File: src/rtl/cxd2545_cmd_receiver.sv
// cxd2545_cmd_receiver
// Front end of the CXD2545 track counter. Deserialises the MCU servo command
// bus (data/clok/xlat) into 8/16/24-bit command words, MSB first, and decodes
// tracking-mode commands into jump_active, which drives the track counter's
// trigger input for the duration of a track jump.
//
// Ports:
//   clk          system clock, shared with the track counter
//   reset        asynchronous, active-high reset
//   data         MCU serial data, asynchronous to clk
//   clok         MCU serial clock, data sampled on its rising edge
//   xlat         MCU latch, the word is committed on its falling edge
//   cmd_addr     address nibble of the last accepted word
//   cmd_data     remaining word bits, right-aligned, zero-filled
//   cmd_len      1 = 8-bit, 2 = 16-bit, 3 = 24-bit word
//   cmd_strobe   one-clk pulse when cmd_* update
//   len_err      one-clk pulse when a latch is rejected
//   jump_active  high while a track jump is in progress

module cxd2545_cmd_receiver #(
   parameter int         SYNC_STAGES = 2,
   parameter int         MAX_BITS    = 24,
   parameter logic [3:0] TRK_ADDR    = 4'h2
) (
   input  logic        clk,
   input  logic        reset,
   input  logic        data,
   input  logic        clok,
   input  logic        xlat,
   output logic [3:0]  cmd_addr,
   output logic [19:0] cmd_data,
   output logic [1:0]  cmd_len,
   output logic        cmd_strobe,
   output logic        len_err,
   output logic        jump_active
);

   localparam int CNT_W = $clog2(MAX_BITS + 2);

   typedef enum logic [1:0] {
      IDLE  = 2'd0,
      SHIFT = 2'd1,
      OVFL  = 2'd2
   } state_t;

   logic [SYNC_STAGES-1:0] data_sync;
   logic [SYNC_STAGES-1:0] clok_sync;
   logic [SYNC_STAGES-1:0] xlat_sync;
   logic                   data_s;
   logic                   clok_s;
   logic                   xlat_s;
   logic                   clok_d;
   logic                   xlat_d;
   logic                   shift_req;
   logic                   latch_req;
   logic                   rise_r;
   logic                   fall_r;
   logic                   bit_r;

   state_t                 state;
   state_t                 state_n;
   logic [MAX_BITS-1:0]    shreg;
   logic [MAX_BITS-1:0]    shift_word;
   logic [CNT_W-1:0]       bit_cnt;
   logic [CNT_W-1:0]       shift_cnt;

   logic [MAX_BITS-1:0]    lat_word;
   logic [CNT_W-1:0]       lat_cnt;
   logic                   lat_pend;

   logic [23:0]            w24;
   logic                   dec_ok;
   logic [3:0]             dec_addr;
   logic [19:0]            dec_data;
   logic [1:0]             dec_len;
   logic                   dec_jump;

   // The three MCU lines are asynchronous to clk, so each goes through its own
   // synchroniser chain. The chains hold 0 in reset; an idle-high xlat then
   // only produces a rising edge afterwards, which never triggers a latch.
   always_ff @(posedge clk or posedge reset) begin
      if (reset) begin
         data_sync <= '0;
         clok_sync <= '0;
         xlat_sync <= '0;
      end else begin
         data_sync <= {data_sync[SYNC_STAGES-2:0], data};
         clok_sync <= {clok_sync[SYNC_STAGES-2:0], clok};
         xlat_sync <= {xlat_sync[SYNC_STAGES-2:0], xlat};
      end
   end

   assign data_s = data_sync[SYNC_STAGES-1];
   assign clok_s = clok_sync[SYNC_STAGES-1];
   assign xlat_s = xlat_sync[SYNC_STAGES-1];

   // A clok rise is only honoured while xlat is high, with one exception: when
   // it lands in the same cycle as the xlat fall, the bit still belongs to the
   // word being latched. Checking xlat_d as well as xlat_s covers that cycle.
   assign shift_req = clok_s & ~clok_d & (xlat_s | xlat_d);
   assign latch_req = ~xlat_s & xlat_d;

   // Delayed copies for edge detection, then the detected edges and the data
   // bit are registered together so the FSM sees them aligned in one cycle.
   always_ff @(posedge clk or posedge reset) begin
      if (reset) begin
         clok_d <= 1'b0;
         xlat_d <= 1'b0;
         rise_r <= 1'b0;
         fall_r <= 1'b0;
         bit_r  <= 1'b0;
      end else begin
         clok_d <= clok_s;
         xlat_d <= xlat_s;
         rise_r <= shift_req;
         fall_r <= latch_req;
         bit_r  <= data_s;
      end
   end

   // FSM state register.
   always_ff @(posedge clk or posedge reset) begin
      if (reset) begin
         state <= IDLE;
      end else begin
         state <= state_n;
      end
   end

   // Next-state logic plus the post-shift word and count. The shift is always
   // applied first, so a latch in the same cycle sees the updated values. Once
   // the count would pass MAX_BITS the word is unusable: park in OVFL with the
   // count saturated and ignore further bits until the next latch.
   always_comb begin
      state_n    = state;
      shift_word = shreg;
      shift_cnt  = bit_cnt;
      if (rise_r && state != OVFL) begin
         if (bit_cnt == CNT_W'(MAX_BITS)) begin
            state_n   = OVFL;
            shift_cnt = CNT_W'(MAX_BITS + 1);
         end else begin
            state_n    = SHIFT;
            shift_word = {shreg[MAX_BITS-2:0], bit_r};
            shift_cnt  = bit_cnt + 1'b1;
         end
      end
      if (fall_r) begin
         state_n = IDLE;
      end
   end

   // Shift register and bit counter. On a latch the post-shift word and count
   // are copied aside for checking in the next cycle, and the live register
   // starts over empty.
   always_ff @(posedge clk or posedge reset) begin
      if (reset) begin
         shreg    <= '0;
         bit_cnt  <= '0;
         lat_word <= '0;
         lat_cnt  <= '0;
         lat_pend <= 1'b0;
      end else begin
         lat_pend <= fall_r;
         if (fall_r) begin
            lat_word <= shift_word;
            lat_cnt  <= shift_cnt;
            shreg    <= '0;
            bit_cnt  <= '0;
         end else begin
            shreg   <= shift_word;
            bit_cnt <= shift_cnt;
         end
      end
   end

   // Word decode. Only 8, 16 and 24 bits form a legal word; the address is
   // always the top nibble and the tracking field is the upper two bits of the
   // low nibble of the first byte, whose position depends on the length.
   always_comb begin
      w24      = 24'(lat_word);
      dec_ok   = 1'b0;
      dec_addr = 4'h0;
      dec_data = 20'h0;
      dec_len  = 2'd0;
      dec_jump = 1'b0;
      case (lat_cnt)
         CNT_W'(8): begin
            dec_ok   = 1'b1;
            dec_addr = w24[7:4];
            dec_data = {16'h0, w24[3:0]};
            dec_len  = 2'd1;
            dec_jump = w24[3];
         end
         CNT_W'(16): begin
            dec_ok   = 1'b1;
            dec_addr = w24[15:12];
            dec_data = {8'h0, w24[11:0]};
            dec_len  = 2'd2;
            dec_jump = w24[11];
         end
         CNT_W'(24): begin
            dec_ok   = 1'b1;
            dec_addr = w24[23:20];
            dec_data = w24[19:0];
            dec_len  = 2'd3;
            dec_jump = w24[19];
         end
         default: begin
            dec_ok = 1'b0;
         end
      endcase
   end

   // Output register. A rejected latch only pulses len_err; everything else
   // holds. jump_active follows the tracking field (10/11 = jump, 00/01 = servo
   // off/on) and is written only by tracking-mode words, so a repeated jump
   // command rewrites 1 over 1 without a glitch.
   always_ff @(posedge clk or posedge reset) begin
      if (reset) begin
         cmd_addr    <= 4'h0;
         cmd_data    <= 20'h0;
         cmd_len     <= 2'd0;
         cmd_strobe  <= 1'b0;
         len_err     <= 1'b0;
         jump_active <= 1'b0;
      end else begin
         cmd_strobe <= lat_pend & dec_ok;
         len_err    <= lat_pend & ~dec_ok;
         if (lat_pend && dec_ok) begin
            cmd_addr <= dec_addr;
            cmd_data <= dec_data;
            cmd_len  <= dec_len;
            if (dec_addr == TRK_ADDR) begin
               jump_active <= dec_jump;
            end
         end
      end
   end

endmodule
File: config.mk
export PLATFORM = asap7
export DESIGN_NAME = cxd2545_cmd_receiver
export DESIGN_NICKNAME = d
export VERILOG_FILES = /design/src/rtl/cxd2545_cmd_receiver.sv
export SDC_FILE = /design/constraint.sdc
export NUM_CORES = 1
export LEC_CHECK = 0
export ABC_AREA = 1
export BUFFER_PORTS_ARGS = -buffer_cell BUFx2_ASAP7_75t_R
export CORE_MARGIN = 1
export CORE_UTILIZATION = 50
export CORNER = WC
export DETAILED_ROUTE_END_ITERATION = 6
export HOLD_SLACK_MARGIN = 5.0
export PLACE_DENSITY = 0.81
export SKIP_CTS_REPAIR_TIMING = 1
export SLEW_MARGIN = 20
export SYNTH_ARGS = -nofsm -noshare
export SYNTH_HDL_FRONTEND = slang
export SYNTH_SLANG_ARGS = --single-unit
File: constraint.sdc
# times in ps, capacitances in fF
create_clock -name clk -period 596 [get_ports clk]
set_clock_uncertainty 20 [all_clocks]
set_input_delay 29.8 -clock clk [delete_from_list [all_inputs] [get_ports clk]]
set_output_delay 29.8 -clock clk [all_outputs]
set_load 2 [all_outputs]
== After elaboration in Yosys (flattened, before gate mapping) ==
Cells that the tools add are included.

* Equal/unequal tests: 6
* $lt $le $gt $ge: 0
* Multiply operators: 0
* Divide/modulo/power cells: 0
* Bitwise gates (word level): 9
* $add $sub $neg: 1
* Shift-type cells: 0
* Reduce and logical (&&, ||, !) cells: 5
* Multiplexer cells: 14

{| class="wikitable"
|+ Operator list
! kind !! number
|-
| two-way mux 24 bit || 3
|-
| case mux 20 bit (3 select lines) || 1
|-
| equality test 5 bit, second input constant || 3
|-
| two-way mux 5 bit || 3
|-
| case mux 4 bit (3 select lines) || 1
|-
| two-way mux 2 bit || 3
|-
| case mux 2 bit (3 select lines) || 1
|-
| adder 5 x 1 -> 5 bit, second input constant || 1
|-
| bitwise AND 1 bit || 5
|-
| equality test 5 x 4 -> 1 bit, second input constant || 1
|-
| equality test 4 x 2 -> 1 bit, second input constant || 1
|-
| inverter 1 bit || 3
|-
| case mux 1 bit (3 select lines) || 1
|-
| OR reduction 3 bit || 1
|-
| logical AND 1 bit || 2
|-
| inequality test 2 bit, second input constant || 1
|-
| AND reduction 2 bit || 1
|-
| nonzero test 2 bit || 1
|-
| two-way mux 1 bit || 1
|-
| bitwise OR 1 bit || 1
|}

* Memories kept: 0
* Flip-flop bits (word level): 101
* Input bits: 5
* Bits in latches: 0
* RAM bits: 0
* Output and inout bits: 29
* Bits in read-only memories: 0

== Logic depth before layout (Yosys ltp) ==
* Depth after elaboration: 5
* Depth in mapped cells: 11
* Mapped depth without buffers: 10

== Worst setup path before layout ==
No wires, ideal clock.

* Path type: register to register
* From: register lat_cnt[4]
* To: register cmd_data[12]
* Arrival time: 397.6 ps
* Clock period less this slack: 451.6 ps
* Data required time: 542.0 ps
* Cell stages (with the launch flop): 11
* Slack: 144.4 ps
* Cells stage by stage: DFFASRHQNx1 -> BUFx12f -> INVx4 -> NAND2x2 -> NOR2x2 -> INVx3 -> NAND2x2 -> AND2x4 -> BUFx12f -> AND3x1 -> AO21x2

* Cells in the longest elaborated chain, start to end: 4
* Elaborated cells on any way between the ends: 7

{| class="wikitable"
|+ Ends and longest elaborated chain
! element !! RTL line !! text
|-
| from (decl) || 68 || <nowiki>logic [CNT_W-1:0] lat_cnt;</nowiki>
|-
| from (signal assigned) || 167 || <nowiki>lat_cnt <= shift_cnt;</nowiki>
|-
| equality test 5 bit or equality test 5 x 4 -> 1 bit (tied branches) || 187 || <nowiki>case (lat_cnt)</nowiki>
|-
| OR reduction 3 bit (no source line) || -- ||
|-
| two-way mux 1 bit || 187 ||
|-
| logical AND 1 bit || 230 || <nowiki>if (lat_pend && dec_ok) begin</nowiki>
|-
| to (signal assigned) || 232 || <nowiki>cmd_data <= dec_data;</nowiki>
|-
| to (decl) || 31 || <nowiki>output logic [19:0] cmd_data,</nowiki>
|}

Parallel ways exist; a longest one is shown, timed or not.
A chain may end at the register's enable or synchronous reset.

== Worst setup path after layout ==
* From: register lat_cnt[0]
* To: register jump_active

* Cells in the longest elaborated chain, start to end: 5
* Elaborated cells on any way between the ends: 10

{| class="wikitable"
|+ Ends and longest elaborated chain
! element !! RTL line !! text
|-
| parallel branches: the longest is 5 deep, another holds equality test 5 bit || -- ||
|-
| to (signal assigned) || 235 || <nowiki>jump_active <= dec_jump;</nowiki>
|-
| to (decl) || 35 || <nowiki>output logic jump_active</nowiki>
|}

Several ways; the timed one is not identified.

==> impl_metrics.py <==
metrics = {
    "setup_path": {
        "timing.critical_path.arrival_ps": 551,
        "endpoint_kind": "flip-flop",
        "critPathRequiredTime_ps": 649,
        "timing.setup.critical_path_class": "reg2reg",
        "setup.worst_path.start_class": "flip-flop",
        "path_max_fanout": 28,
    },
    "placement": {
        "dp.final_hpwl_um": 761,
        "portBuffers": 33,
        "globalplace.congestion": 0.550,
    },
    "timing": {
        "final_slew_viol_count": 0,
        "finalCriticalPeriod_ps": 498,
        "actual_slew_at_the_worst_max_slew_pin_ps": 228,
        "final_hold_viol_count": 0,
        "rsz_0062_raised_after_global_routing": "no",
        "max_slew_margin_pct": 28.8,
        "fmaxAchievable_mhz": 2010,
        "setup-tns-final_ps": 0,
        "final_min_period_over_clock_period_pct": 83.5,
        "setup_violations": 0,
    },
    "routing": {
        "wl_per_cell_um": 1.60,
        "count_of_antenna_violating_nets_left_after_detailed_routing": 0,
        "detailedRoute.firstPassIterationCount": 3,
        "routed_wirelength_mm": 1.07,
        "vias_per_cell": 6.14,
        "m3RoutedLength_um": 558,
        "route.detailed.drc": 0,
        "dr.max_layer_used": "M5",
        "routedLengthm2_um": 402,
        "drt_first_iter_violations": 48,
        "m4_routed_wl_um": 88,
        "detailroute.via_count": 4099,
    },
    "logic_synthesis": {
        "post-synth-top-count-cell": "DFFASRHQNx1",
        "post-synth-top-area-cell": "DFFASRHQNx1",
        "synthesis.instances": 430,
        "yosys-top-cells-count": "DFFASRHQNx1 (101), INVx1 (67), NOR2x1 (49)",
        "synthDominantCellAreaShare_pct": 56.0,
        "synth_ff_type": "DFFASRHQNx1",
        "postSynthRegisterBits": 101,
        "netlist-cell-type-count": 32,
        "synthesis.yosys.warnings": 1,
        "synth_async_sr_flop_share_pct": 100,
        "syn_area_um2": 68.4,
        "synth_seq_area_share_pct": 56.0,
        "post_synth.cell_area_avg_um2": 0.159,
        "post_synth_main_area_contributors": "DFFASRHQNx1 (56%), NOR2x1 (6.3%), AO21x1 (4.7%)",
    },
    "die": {
        "dieArea_um2": 188,
        "starting_density_pct": 50.5,
        "core_region_area_um2": 135,
        "io_pins": 34,
        "placementRows": 43,
        "die_width_um": 13.7,
        "die_height_um": 13.7,
    },
    "global_routing": {
        "grt_pass1_wl_mm": 1.79,
        "groute.usage.overall_pct": 7.24,
        "pin_count_of_the_biggest_net_entering_global_routing": 63,
        "first_global_vias": 3740,
        "gr-total-overflow": 0,
    },
    "finish": {
        "drive_gt1_share_pct": 27.1,
        "layout.core_utilization_pct": 58.6,
        "areaGrowthSynthToFinish_pct": 16.0,
        "n_antenna_cell": 0,
        "layout.nets": 582,
    },
    "power": {
        "power.internal_uw": 238,
        "power_density_mw_per_mm2": 4510,
        "total_leakage_power_nw": 698,
        "switching_share_pct": 33.1,
        "p_switching_uw": 119,
        "ir_drop_mv": 2.04,
        "relative_contribution_of_sequential_cells_to_total_power_pct": 46.4,
        "comb_power_share_pct": 28.7,
        "share_clk_of_total_power_pct": 24.9,
    },
    "clock_network": {
        "cts_buffers": 9,
        "htreeDepth": 3,
        "tritoncts": "done",
        "root_buffer": "BUFx4",
        "clkSlewWorstSetupHoldPaths_ps": 42,
        "clock_sinks": 101,
        "clock_latency_ps": 97,
        "clk_path_buf_depth": 2,
    },
    "hold_path": {
        "hold_class": "in2async",
    },
    "run": {
        "maxCapViolations": 0,
    },
    "run_status": {
        "status": "finished, final reports clean",
    },
}
[final timing paths]
check | start | to | slack (ps) | cells past startpoint
min reg2reg | data_sync[1] | bit_r | 47 | 1
min in group clk | clok | clok_sync[0] | 15 | 5
max | lat_cnt[0] | jump_active | 98 | 9
max reg2reg | lat_cnt[0] | jump_active | 98 | 9
max in group asynchronous | reset | clok_sync[0] | 356 | 5
min | reset | cmd_data[6] | 5 | 4
[through the flow]
step           area, µm²  total power [mW]  std cells  hold WS, ps  worst slack, ps
3_5_place_dp        76.4             0.271        636         16.7              101
6_report            79.3             0.358        668         4.87             98.5
3_3_place_gp        76.4             0.269        636         16.8              116
4_1_cts             78.2             0.358        652        -96.4              101
5_1_grt             79.3             0.371        668         7.88             81.0
2_1_floorplan       72.8             0.253        530        -9.06             72.5
[layout make-up]
class,count,area [µm²]
clock buffer,14,1.65
multi-input combinational,235,24.6
clock inverter,2,0.160
sequential,101,38.3
inverter,71,3.40
tap,86,2.51
fill,669,56.1
tie,101,4.42
timing repair buffer,58,4.33
[layout by cell type, fill, tap and decap left out, types with 2 or more instances in the layout]
| cell | count |
|---|---|
| OA21x2 | 25 |
| NOR2x1 | 49 |
| AND2x2 | 29 |
| AOI21x1 | 27 |
| TIEHIx1 | 101 |
| INVx4 | 3 |
| OR3x1 | 4 |
| NOR2x2 | 2 |
| NAND2x2 | 5 |
| AO22x2 | 8 |
| BUFx10 | 2 |
| INVx6 | 2 |
| BUFx4 | 9 |
| AND3x1 | 7 |
| OAI21x1 | 4 |
| INVx1 | 65 |
| DFFASRHQNx1 | 101 |
| NAND3x1 | 17 |
| BUFx2 | 57 |
| XOR2x2 | 4 |
| BUFx5 | 2 |
| AO21x1 | 37 |
| NAND2x1 | 9 |
| INVx3 | 3 |
[critical path, cell delays in order (launching register included)]
cell         delay, ps
DFFASRHQNx1        110
NAND2x1             53
NOR2x2              51
NAND2x2             35
NAND2x2             26
AND2x4              50
INVx6               38
OR2x2               45
OAI21x1             20
NAND2x2             21
[registers in the layout, indices dropped and copies added, names as in the netlist]
register     flops
bit_cnt          5
bit_r            1
clok_d           1
clok_sync        2
cmd_addr         4
cmd_data        20
cmd_len          2
cmd_strobe       1
data_sync        2
fall_r           1
jump_active      1
lat_cnt          5
lat_pend         1
lat_word        24
len_err          1
rise_r           1
shreg           24
state            2
xlat_d           1
xlat_sync        2
[logic make-up (layout without fill, tap and decap cells)]
kind of cell              count (synthesis)  after routing  share of synthesized area [%]
AOI/OAI and AO/OA                       104            104                           16.0
other                                     1            101                         0.0639
xor gates and xnor gates                  5              5                           1.17
buffers and inverters                    93            145                           8.03
DFF                                     101            101                           56.0
and+or+nand+nor                         126            126                           18.8
[power groups by stage]
stage / Combinational, mW / Clock (mW) / Sequential, mW
finish: 0.103 / 0.0889 / 0.166
global placement: 0.100 / 0 / 0.169
CTS: 0.102 / 0.0904 / 0.166
global route: 0.109 / 0.0945 / 0.167
floorplan: 0.0855 / 0 / 0.168
detailed placement: 0.102 / 0 / 0.170
[per-layer routing]
layer | vias to the layer above | global-route usage, %
M1 | 1538 | -
M2 | 2329 | 16.8
M3 | 205 | 14.4
M4 | 27 | 2.33
M5 | 0 | 2.02
M6 | 0 | 0
M7 | - | 0
No activity file was read; power rests on OpenSTA's default activity.
